## config.mk

```make
export PLATFORM = ihp-sg13g2
export DESIGN_NAME = ctrl_sequencer
export DESIGN_NICKNAME = d
export VERILOG_FILES = /design/src/rtl/ctrl_sequencer.sv
export SDC_FILE = /design/constraint.sdc
export NUM_CORES = 1
export LEC_CHECK = 0
export ABC_CLOCK_PERIOD_IN_PS = 2300
export BUFFER_PORTS_ARGS = -buffer_cell sg13g2_buf_4
export CORE_MARGIN = 24
export CORE_UTILIZATION = 45
export CTS_BUF_LIST = sg13g2_buf_4 sg13g2_buf_8
export CTS_CLUSTER_DIAMETER = 30
export DETAILED_ROUTE_END_ITERATION = 10
export GPL_ROUTABILITY_DRIVEN = 0
export PLACE_DENSITY = 0.68
export SLEW_MARGIN = 30
export SYNTH_ARGS = -nofsm -noshare
export SYNTH_HDL_FRONTEND = slang
export SYNTH_SLANG_ARGS = --single-unit
```

## constraint.sdc

```tcl
create_clock -name Clk -period 2.3 [get_ports Clk]
set_input_delay 0.115 -clock Clk [delete_from_list [all_inputs] [get_ports Clk]]
set_output_delay 0.115 -clock Clk [all_outputs]
set_load 0.02 [all_outputs]
```

## src/rtl/ctrl_sequencer.sv

```systemverilog
// Multi-cycle control sequencer: fetches 9-bit instructions, decodes them and steps each through
// FETCH/DECODE/EXEC/MEM/WB. The optional run-length counter is built when CTRL_CYCLE_COUNT_EN is defined.
module ctrl_sequencer #(
  parameter int PC_W       = 10,
  parameter int START_ADDR = 0,
  parameter int MEM_LAT    = 1
) (
  input  logic            Clk,
  input  logic            Reset_n,
  input  logic            Start,
  input  logic [8:0]      Instr,
  input  logic            Zero,
  output logic [PC_W-1:0] ProgCtr,
  output logic [1:0]      OP,
  output logic [1:0]      Function,
  output logic            RegWrEn,
  output logic            MemRdEn,
  output logic            MemWrEn,
  output logic            Ack,
  output logic [15:0]     CycleCount
);

  localparam logic [31:0]     START_W  = START_ADDR;
  localparam logic [PC_W-1:0] START_PC = START_W[PC_W-1:0];
  localparam logic [2:0]      WAIT_END = 3'(MEM_LAT - 1);

  typedef enum logic [2:0] {
    S_IDLE, S_FETCH, S_DECODE, S_EXEC, S_MEM, S_WB, S_DONE
  } state_t;

  typedef enum logic [2:0] {
    K_ALU, K_BEQ, K_SW, K_LW, K_HALT, K_NOP
  } kind_t;

  function automatic kind_t decode(input logic [3:0] opf);
    case (opf)
      4'b0000, 4'b1000, 4'b1001, 4'b1100,
      4'b1101, 4'b0110, 4'b0111: return K_ALU;
      4'b0001:                   return K_BEQ;
      4'b0100:                   return K_SW;
      4'b0101:                   return K_LW;
      4'b0011:                   return K_HALT;
      default:                   return K_NOP;
    endcase
  endfunction

  state_t            state, state_next;
  logic [PC_W-1:0]   pc, pc_next, pc_inc, pc_branch;
  logic [8:0]        ir;
  logic [2:0]        wait_cnt, wait_next;
  kind_t             kind;
  logic signed [4:0]  br_imm;
  logic signed [31:0] br_ext;

  // Branch offset is sign-extended wide, then truncated so the add wraps modulo 2^PC_W.
  assign br_imm    = $signed(ir[4:0]);
  assign br_ext    = 32'(br_imm);
  assign pc_inc    = pc + PC_W'(1);
  assign pc_branch = pc + br_ext[PC_W-1:0];
  assign kind      = decode(ir[8:5]);

  assign ProgCtr  = pc;
  assign OP       = ir[8:7];
  assign Function = ir[6:5];

  always_ff @(posedge Clk or negedge Reset_n) begin
    if (!Reset_n) begin
      state    <= S_IDLE;
      pc       <= START_PC;
      ir       <= '0;
      wait_cnt <= '0;
    end else begin
      state    <= state_next;
      pc       <= pc_next;
      wait_cnt <= wait_next;
      if (state == S_DECODE) ir <= Instr;
    end
  end

  always_comb begin
    state_next = state;
    pc_next    = pc;
    wait_next  = wait_cnt;
    RegWrEn    = 1'b0;
    MemRdEn    = 1'b0;
    MemWrEn    = 1'b0;
    Ack        = 1'b0;
    case (state)
      S_IDLE: begin
        if (Start) begin
          state_next = S_FETCH;
          pc_next    = START_PC;
        end
      end
      S_FETCH: state_next = S_DECODE;
      // ROM data is only valid now, so HALT is detected from Instr rather than IR.
      S_DECODE: state_next = (decode(Instr[8:5]) == K_HALT) ? S_DONE : S_EXEC;
      S_EXEC: begin
        case (kind)
          K_SW, K_LW: begin
            state_next = S_MEM;
            wait_next  = '0;
          end
          K_ALU: state_next = S_WB;
          default: begin
            state_next = S_FETCH;
            pc_next    = (kind == K_BEQ && Zero) ? pc_branch : pc_inc;
          end
        endcase
      end
      S_MEM: begin
        if (kind == K_SW) begin
          MemWrEn    = 1'b1;
          state_next = S_FETCH;
          pc_next    = pc_inc;
        end else begin
          MemRdEn = 1'b1;
          if (wait_cnt == WAIT_END) state_next = S_WB;
          else                      wait_next  = wait_cnt + 3'd1;
        end
      end
      S_WB: begin
        RegWrEn    = 1'b1;
        state_next = S_FETCH;
        pc_next    = pc_inc;
      end
      S_DONE: begin
        Ack = 1'b1;
        if (Start) begin
          state_next = S_FETCH;
          pc_next    = START_PC;
        end
      end
      default: state_next = S_IDLE;
    endcase
  end

`ifdef CTRL_CYCLE_COUNT_EN
  function automatic logic [15:0] sat_inc(input logic [15:0] v);
    return (v == 16'hFFFF) ? v : v + 16'd1;
  endfunction

  logic [15:0] cycle_cnt;
  logic        start_accept;
  logic        counting;

  assign start_accept = Start && (state == S_IDLE || state == S_DONE);
  // DECODE of a HALT is the cycle that enters DONE, so it still counts.
  assign counting     = (state != S_IDLE) && (state != S_DONE);

  always_ff @(posedge Clk or negedge Reset_n) begin
    if (!Reset_n)          cycle_cnt <= '0;
    else if (start_accept) cycle_cnt <= '0;
    else if (counting)     cycle_cnt <= sat_inc(cycle_cnt);
  end

  assign CycleCount = cycle_cnt;
`else
  assign CycleCount = '0;
`endif

endmodule
```

==> results of run 1 <==
[area by class of cell]
class | instances | area, um2
multi-input combinational | 190 | 1900
sequential | 25 | 1220
clock inverter | 3 | 16.3
clock buffer | 5 | 72.6
inverter | 18 | 98.0
tie | 16 | 116
timing repair buffer | 45 | 544
fill | 441 | 3330
[sequential cells by signal (all words and copies together), names as in the netlist]
name      count
wait_cnt      3
state         3
ir            9
ProgCtr      10
[cells by family (layout without fill, tap and decap cells)]
group	after synthesis	in the layout
simple gates	109	109
compound gates	69	69
buf+inv	48	71
flops	25	25
mux	7	7
xor+xnor	5	5
other cells	1	16
[Yosys cell counts, types with 4 or more instances]
| library cell | number | area [um2] |
|---|---|---|
| nand2b_1 | 6 | 54.4 |
| nor4_1 | 7 | 76.2 |
| nor2_1 | 22 | 160 |
| a22oi_1 | 8 | 86.8 |
| or2_1 | 4 | 36.3 |
| nor2b_1 | 4 | 36.3 |
| a221oi_1 | 8 | 116 |
| inv_1 | 18 | 98.0 |
| dfrbpq_1 | 25 | 1220 |
| mux2_1 | 7 | 127 |
| or3_1 | 4 | 50.8 |
| buf_1 | 23 | 167 |
| a21o_1 | 6 | 76.2 |
| o21ai_1 | 28 | 254 |
| and3_1 | 4 | 50.8 |
| buf_2 | 4 | 36.3 |
| nand2_1 | 22 | 160 |
| and2_1 | 12 | 109 |
| nor3_1 | 9 | 81.6 |
| a21oi_1 | 17 | 154 |
| nand3b_1 | 7 | 88.9 |
[critical path, stage by stage, from the launching register on]
cell and delay, ns:
dfrbpq_1 0.22, buf_1 0.14, nand3b_1 0.20, and2_1 0.13, a221oi_1 0.26, buf_1 0.25
o21ai_1 0.08, a22oi_1 0.10, nand3b_1 0.08
[per-stage QoR]
step	instances	hold slack, ns
after floorplan	279	0.211
after global placement	294	0.280
after detailed placement	294	0.281
after CTS	302	0.0652
after global routing	302	0.0606
final	302	0.0749
[power by group through the flow]
stage,clock network [mW],logic [mW],registers [mW]
6_report,0.186,0.795,0.913
5_1_grt,0.208,0.882,0.934
4_1_cts,0.193,0.794,0.913
3_5_place_dp,0,0.791,0.922
3_3_place_gp,0,0.780,0.922
2_1_floorplan,0,0.581,0.907
[worst min path at each step]
stage / endpoint / slack (ns) / start
5_1_grt: ir[4]$_DFFE_PN0P_ / 0.06 / Instr[4]
6_report: ir[2]$_DFFE_PN0P_ / 0.07 / Instr[2]
2_1_floorplan: ProgCtr[0]$_DFFE_PN0P_ / 0.21 / Reset_n
3_3_place_gp: ir[4]$_DFFE_PN0P_ / 0.28 / Instr[4]
4_1_cts: ir[4]$_DFFE_PN0P_ / 0.07 / Instr[4]
3_5_place_dp: ir[4]$_DFFE_PN0P_ / 0.28 / Instr[4]
[metal layers]
metal / vias to the layer above / part of all wire (%) / track usage, %
Metal5: - / 0.24 / 0
Metal1: 979 / - / -
Metal2: 860 / 45 / 11.4
Metal3: 40 / 52 / 10.2
Metal4: 2 / 3.3 / 0
==> run_results.csv, run 1 <==
group,metric,value,unit
clock_tree,clkSinkCount,25,
placed_design,port_buffers,30,
finish,final_common_cell,"buf_4",
min_path,hold_depth,3,
timing,hold_viol,0,
setup_path,r2r-start,"state[2]$_DFFE_PN0P_",
synth,synth_area,3500,um2
timing,drv_slew,0,
timing,rsz0062_at_grt,"false",
clock_tree,insertion_delay,0.20,ns
setup_path,r2r_slack,0.72,ns
timing,tightest_slew,0.305,ns
setup_path,r2r_end,"ProgCtr[5]$_DFFE_PN0P_",
synth,avgSynthCellArea,13.2,um2
power,seq_power_share,48.2,%
global_route,grt_pass1_vias,1912,
placed_design,place_area,3880,um2
detailed_routing,dr_wl_metal4,235,um
floorplanning,fp.dieW,136,um
synth,synth-seq-cells,25,
setup_path,crit_start,"state[2]$_DFFE_PN0P_",
finish,drive_gt1_share,13.2,%
power,powerDensity,477,nW/um2
outcome,status,"finished clean",
power,p_int,1.21,mW
floorplanning,ios,47,
timing,fmax,632,MHz
min_path,hp-class,"input pin to flip-flop",
floorplanning,row_count,22,
floorplanning,die_area,18500,um2
synth,synth_comb_area_leader,"simple AND/OR/NAND/NOR gates",
synth,synth_ff_type,"dfrbpq_1",
global_route,grt_pass1_wl,11200,um
synth,synth_mux_area_share,3.63,%
global_route,antenna_found_initial,0,
clock_tree,numCtsBuffers,5,
timing,post-route-period-util,68.8,%
clock_tree,cts_resized,0,
timing,slew-limit-headroom,87.8,%
detailed_routing,drt-metal2-wl,3220,um
setup_path,path_class,"flip-flop to flip-flop",
power,leakage,225,nW
power,power.share.clock,9.8,%
power,swShare,35.9,%
timing,setup_viol,0,
power,vdd_ir_drop_max,0.00735,V
placed_design,pre_cts_ws,0.767,ns
detailed_routing,wl_per_cell,23.9,um
finish,final_cell_mix,"35 x buf_4, 28 x o21ai_1, 25 x dfrbpq_1",
floorplanning,design.core.area,7300,um2
global_route,overflow,0,
synth,synth_cell_types,31,
finish,finish.utilization,54.4,%
detailed_routing,first_pass_iters,4,
synth,synth_xor_area_share,2.08,%
clock_tree,cts_hold_buf,0,
power,switchingPower,0.680,mW
global_route,grt_max_degree,9,
power,combPwrFrac,42.0,%
timing,layout_min_cycle_time,1.58,ns
timing,fin_tns_setup,0,ns
clock_tree,h-tree-depth,2,
detailed_routing,drt_first_iter_violations,99,
synth,synth-simple-area-share,28.2,%
setup_path,worst_ep_arrival_time,1.66,ns
finish,nNetsFinal,314,
setup_path,reg2reg_depth,8,
clock_tree,cts_setup_buffers,0,
detailed_routing,ant_nets,0,
floorplanning,nWellTaps,0,
finish,diodes,0,
clock_tree,clockRootBuffer,"buf_4",
synth,postSynthCellCount,264,
setup_path,crit_fanout,8,
setup_path,crit_end,"ProgCtr[5]$_DFFE_PN0P_",
detailed_routing,drt_wl_total,7230,um
flow_run,maxCapViolCount,0,
detailed_routing,vias,1881,
synth,synth_compound_area_share,20.5,%
clock_tree,cts_tree,"built",
detailed_routing,route.detailed.drc,0,
setup_path,crit_path_end_kind,"flip-flop",
detailed_routing,route.metal3.wl,3750,um
synth,ys_warn_count,1,
setup_path,cp.required,2.38,ns
detailed_routing,vias_per_cell,6.23,
timing,finClkSkew,0.00466,ns
global_route,grt_use_total,5.37,%
power,total_power,1.89,mW
placed_design,dp_hpwl,5800,um
finish,fin_area,3970,um2
timing,fanout_violations,0,
synth,ys_seq_area_share,35.0,%
clock_tree,clockBufferDepth,2,
setup_path,start_kind,"flip-flop",
floorplanning,chipHeight,136,um
clock_tree,clk_pin_slew,0.05,ns
timing,layout_setup_ws,0.718,ns
floorplanning,start_util,47.9,%
finish,area_growth,13.6,%
Power figures use the tool's default switching activity.
==> inputs of run 2 (changes only) <==
--- a/config.mk
+++ b/config.mk
@@ -5,7 +5,7 @@
 export SDC_FILE = /design/constraint.sdc
 export NUM_CORES = 1
 export LEC_CHECK = 0
-export ABC_CLOCK_PERIOD_IN_PS = 2300
+export ABC_CLOCK_PERIOD_IN_PS = 1500
 export BUFFER_PORTS_ARGS = -buffer_cell sg13g2_buf_4
 export CORE_MARGIN = 24
 export CORE_UTILIZATION = 45
==> constraint.sdc (replaced) <==
create_clock -name Clk -period 1.5 [get_ports Clk]
set_input_delay 0.075 -clock Clk [delete_from_list [all_inputs] [get_ports Clk]]
set_output_delay 0.075 -clock Clk [all_outputs]
set_load 0.02 [all_outputs]
==> run 2 against run 1 <==
Effect of this change:
- core utilization up 1.0 points
- total power up 56%
- critical path depth unchanged
- sequential power up 54%
- clock skew up 0.0042 ns
- register-to-register slack worse by 0.59 ns
- non-clock buffer count up 8
- flip-flop and latch count unchanged
- count of clock-buffer cells in the layout unchanged
- final cell count up 2.6%
- die area unchanged
- largest cell class unchanged
==> run_results.csv, run 2 (same netlist as run 1, synthesis figures left out) <==
group,metric,value,unit
setup_path,critPathTopFamily,"compound AO/OA/AOI/OAI gates",
timing,hold_viol,0,
detailed_routing,drt_wl_total,7470,um
setup_path,cp_cell_sequence,"nand3b_1 -> and2_1 -> a221oi_1 -> buf_1 -> buf_1 -> o21ai_1 -> o21ai_1 -> o21ai_1",
setup_path,critical_path_buf_inv_count,2,
finish,drive_gt1_share,13.9,%
global_route,grt_max_degree,9,
detailed_routing,first_pass_iters,4,
setup_path,path_class,"flip-flop to flip-flop",
timing,slew-limit-headroom,88.5,%
clock_tree,numCtsBuffers,5,
clock_tree,insertion_delay,0.20,ns
floorplanning,nWellTaps,0,
clock_tree,h-tree-depth,2,
floorplanning,die_area,18500,um2
floorplanning,chipHeight,136,um
setup_path,critPathSlowestCell,"dfrbpq_1",
timing,finClkSkew,0.00886,ns
clock_tree,clk_pin_slew,0.05,ns
setup_path,cp.required,1.57,ns
min_path,holdCritStartpoint,"Instr[4]",
clock_tree,clockBufferDepth,2,
global_route,antenna_found_initial,0,
floorplanning,ios,47,
detailed_routing,vias,1890,
finish,fin_area,4050,um2
placed_design,dp_hpwl,5850,um
timing,layout_setup_ws,0.126,ns
setup_path,start_kind,"flip-flop",
global_route,grt_pass1_wl,11500,um
finish,finish.utilization,55.4,%
setup_path,crit_start,"state[1]$_DFFE_PN0P_",
placed_design,dpl.cell_count,301,
power,vdd_ir_drop_max,0.00809,V
setup_path,crit_fanout,8,
timing,fin_tns_setup,0,ns
setup_path,worst_path_most_repeated_cell,"o21ai_1",
detailed_routing,drt_first_iter_violations,123,
floorplanning,fp.dieW,136,um
flow_run,maxCapViolCount,0,
finish,largest_reg_flops,10,
detailed_routing,ant_nets,0,
power,powerDensity,728,nW/um2
setup_path,worst_ep_arrival_time,1.45,ns
power,leakage,215,nW
detailed_routing,dr_wl_metal4,171,um
finish,final_common_cell,"buf_4",
timing,setup_viol,0,
floorplanning,design.core.area,7300,um2
floorplanning,row_count,22,
clock_tree,clkSinkCount,25,
timing,post-route-period-util,91.6,%
finish,diodes,0,
finish,nNetsFinal,322,
detailed_routing,wl_per_cell,24.1,um
detailed_routing,route.metal3.wl,3780,um
timing,layout_min_cycle_time,1.37,ns
setup_path,r2r-start,"state[1]$_DFFE_PN0P_",
timing,drv_slew,0,
global_route,grt_use_total,5.52,%
clock_tree,clockRootBuffer,"buf_4",
detailed_routing,route.detailed.drc,0,
detailed_routing,vias_per_cell,6.10,
timing,fmax,728,MHz
placed_design,place_area,3940,um2
global_route,overflow,0,
detailed_routing,highest_layer,"Metal4",
placed_design,port_buffers,30,
outcome,status,"finished clean",
finish,final_cell_mix,"37 x buf_4, 28 x o21ai_1, 25 x dfrbpq_1",
setup_path,crit_path_max_incr_delay,0.26,ns
setup_path,crit_path_end_kind,"flip-flop",
floorplanning,start_util,47.9,%
finish,area_growth,15.8,%
placed_design,pre_cts_ws,0.138,ns
global_route,grt_pass1_vias,1875,
min_path,hp-class,"input pin to flip-flop",
timing,tightest_slew,0.288,ns
timing,fanout_violations,0,
timing,rsz0062_at_grt,"false",
clock_tree,cts_tree,"built",
finish,final_cell_count_no_fill,310,
detailed_routing,drt-metal2-wl,3510,um
-- run 2: cell count changes in the layout (fill, tap and decap cells not counted), sizes merged --
cell / before / now
buf: 50 / 58
-- run 2: layout make-up --
| type | count | area (um2) |
|---|---|---|
| repair buffers | 53 | 619 |
| clock buffers | 5 | 72.6 |
| flip-flops and latches | 25 | 1220 |
| fillers | 456 | 3260 |
| multi-input cells | 190 | 1900 |
| clock inverters | 3 | 16.3 |
| inverters | 18 | 98.0 |
| tie cells | 16 | 116 |
-- run 2: power breakdown --
| part | switching [mW] | internal, mW |
|---|---|---|
| Clock | 0.156 | 0.130 |
| Sequential | 0.199 | 1.21 |
| Combinational | 0.708 | 0.545 |
-- run 2: layer usage --
metal	GRT usage [%]	up-vias
Metal1	-	991
Metal2	12.3	863
Metal3	9.86	36
Metal4	0.152	0
Metal5	0	-
-- run 2: per-stage QoR --
step | hold slack, ns | total power [mW]
after floorplan | 0.171 | 2.28
after global placement | 0.239 | 2.65
after detailed placement | 0.237 | 2.66
after CTS | 0.0290 | 2.95
after global routing | 0.0247 | 3.13
final | 0.0359 | 2.95
-- run 2: repair_timing --
action | in CTS | in global routing
setup endpoints to repair | 0 | 1
hold buffers | 0 | 0
resized for setup | 0 | 0
setup buffers | 0 | 1
-- run 2: worst reg2reg max path, stage by stage (launching register included) --
cell and delay, ns:
dfrbpq_1 0.26, nand3b_1 0.13, and2_1 0.10, a221oi_1 0.18, buf_1 0.22, buf_1 0.15, o21ai_1 0.06, o21ai_1 0.09
o21ai_1 0.05
-- run 2: worst paths after layout --
path                                          end  slack (ns)  cells past startpoint
max                        ProgCtr[1]$_DFFE_PN0P_        0.13                      8
min                             ir[4]$_DFFE_PN0P_        0.04                      3
max reg2reg                ProgCtr[1]$_DFFE_PN0P_        0.13                      8
min reg2reg                ProgCtr[9]$_DFFE_PN0P_        0.31                      2
max in group asynchronous  ProgCtr[2]$_DFFE_PN0P_        1.03                      3
min in group asynchronous    state[0]$_DFFE_PN0P_        0.08                      1
==> inputs of run 3 (changes only) <==
--- a/config.mk
+++ b/config.mk
@@ -12,8 +12,9 @@
 export CTS_BUF_LIST = sg13g2_buf_4 sg13g2_buf_8
 export CTS_CLUSTER_DIAMETER = 30
 export DETAILED_ROUTE_END_ITERATION = 10
-export GPL_ROUTABILITY_DRIVEN = 0
+export GPL_ROUTABILITY_DRIVEN = 1
 export PLACE_DENSITY = 0.68
+export RECOVER_POWER = 100
 export SLEW_MARGIN = 30
 export SYNTH_ARGS = -nofsm -noshare
 export SYNTH_HDL_FRONTEND = slang
==> run 3 against run 2 <==
Effect of this change:
- core utilization is 2.0 points lower
- worst setup slack better by 0.0018 ns
- wire length hardly changed
- critical path depth stayed put
- critical endpoint unchanged
- largest power group unchanged
- highest routed layer unchanged
==> run_results.csv, run 3 (same netlist as run 1, synthesis figures left out) <==
group,metric,value,unit
global_route,metal4_usage,0.152,%
global_route,busiest_layer,"Metal2",
power,powerDensity,734,nW/um2
detailed_routing,first_pass_iters,4,
detailed_routing,drt-metal2-wl,3520,um
timing,setup_viol,0,
clock_tree,clk_pin_slew,0.05,ns
flow_run,maxCapViolCount,0,
setup_path,path_class,"flip-flop to flip-flop",
timing,rsz0062_at_grt,"false",
finish,final_cell_count_no_fill,310,
floorplanning,design.core.area,7300,um2
clock_tree,clkSinkCount,25,
power,total_power,2.86,mW
timing,hold_slack,0.0366,ns
placed_design,place_area,3940,um2
setup_path,crit_path_end_kind,"flip-flop",
placed_design,pre_cts_ws,0.138,ns
timing,post-route-period-util,91.5,%
finish,nNetsFinal,322,
clock_tree,clockBufferDepth,2,
timing,fanout_violations,0,
setup_path,start_kind,"flip-flop",
power,vdd_ir_drop_max,0.00861,V
global_route,grt_pass1_vias,1875,
global_route,grtUsagemetal2,12.3,%
setup_path,worst_ep_arrival_time,1.45,ns
floorplanning,row_count,22,
finish,largest_reg_flops,10,
setup_path,crit_fanout,8,
clock_tree,insertion_delay,0.20,ns
power,leakage,219,nW
placed_design,dpl.cell_count,301,
global_route,grt_pass1_wl,11500,um
placed_design,dp_hpwl,5850,um
timing,fin_tns_setup,0,ns
finish,final_cell_mix,"40 x buf_1, 28 x o21ai_1, 25 x dfrbpq_1",
global_route,grt_max_degree,9,
timing,fmax,729,MHz
clock_tree,h-tree-depth,2,
floorplanning,fp.dieW,136,um
finish,diodes,0,
detailed_routing,drt_first_iter_violations,121,
floorplanning,nWellTaps,0,
finish,finish.utilization,53.4,%
global_route,use_metal3,9.86,%
timing,layout_min_cycle_time,1.37,ns
timing,tightest_slew,0.289,ns
detailed_routing,ant_nets,0,
detailed_routing,drt_wl_total,7470,um
detailed_routing,wl_per_cell,24.1,um
clock_tree,cts_tree,"built",
timing,finClkSkew,0.00945,ns
placed_design,port_buffers,30,
finish,fin_area,3900,um2
clock_tree,numCtsBuffers,5,
global_route,overflow,0,
timing,hold_viol,0,
timing,layout_setup_ws,0.128,ns
finish,area_growth,11.6,%
floorplanning,chipHeight,136,um
floorplanning,ios,47,
timing,slew-limit-headroom,88.5,%
min_path,hp-class,"input pin to flip-flop",
detailed_routing,vias,1905,
clock_tree,clockRootBuffer,"buf_4",
global_route,grt_use_total,5.52,%
detailed_routing,route.detailed.drc,0,
global_route,antenna_found_initial,0,
floorplanning,die_area,18500,um2
placed_design,gp_congestion,0.514,
timing,drv_slew,0,
setup_path,cp.required,1.57,ns
clock_tree,cts_hold_buf,0,
floorplanning,start_util,47.9,%
outcome,status,"finished clean",
detailed_routing,vias_per_cell,6.15,
clock_tree,cts_resized,0,
finish,final_common_cell,"buf_1",
finish,drive_gt1_share,7.42,%
detailed_routing,route.metal3.wl,3820,um
detailed_routing,dr_wl_metal4,130,um
==> run 3: where the power goes <==
group | total [mW] | internal (mW) | switching (mW)
clock | 0.286 | 0.130 | 0.156
combinational | 1.17 | 0.466 | 0.707
sequential | 1.40 | 1.21 | 0.196
==> run 3: worst paths after layout <==
| check | startpoint | end | slack (ns) | depth (start not counted) |
|---|---|---|---|---|
| max | state[1]$_DFFE_PN0P_ | ProgCtr[1]$_DFFE_PN0P_ | 0.13 | 8 |
| min in group asynchronous | Reset_n | state[0]$_DFFE_PN0P_ | 0.16 | 1 |
| min | Instr[4] | ir[4]$_DFFE_PN0P_ | 0.04 | 3 |
| max reg2reg | state[1]$_DFFE_PN0P_ | ProgCtr[1]$_DFFE_PN0P_ | 0.13 | 8 |
| max in group asynchronous | Reset_n | ProgCtr[2]$_DFFE_PN0P_ | 0.83 | 3 |
| min reg2reg | ProgCtr[9]$_DFFE_PN0P_ | ProgCtr[9]$_DFFE_PN0P_ | 0.31 | 2 |
==> run 3: cell type report <==
type,instances,area [um2]
fillers,471,3400
flip-flops and latches,25,1220
clock inverters,3,16.3
multi-input cells,190,1900
tie cells,16,116
inverters,18,98.0
repair buffers,53,474
clock buffers,5,72.6
==> run 3: routing by layer <==
metal   vias to the layer above  share of wire (%)
Metal5                        -                  0
Metal4                        0                1.7
Metal3                       31                 51
Metal2                      881                 47
Metal1                      993                  -
==> run 3: timing repair <==
| action | CTS | global route |
|---|---|---|
| setup buffers | 0 | 1 |
| endpoints found under the setup margin | 0 | 1 |
| endpoints found under the hold margin | 0 | 0 |
==> run 3: worst max-delay path, cell delays in order, from the launching register on <==
cell and delay, ns:
dfrbpq_1 0.26, nand3b_1 0.13, and2_1 0.10, a221oi_1 0.18, buf_1 0.22, buf_1 0.15
o21ai_1 0.06, o21ai_1 0.09, o21ai_1 0.05
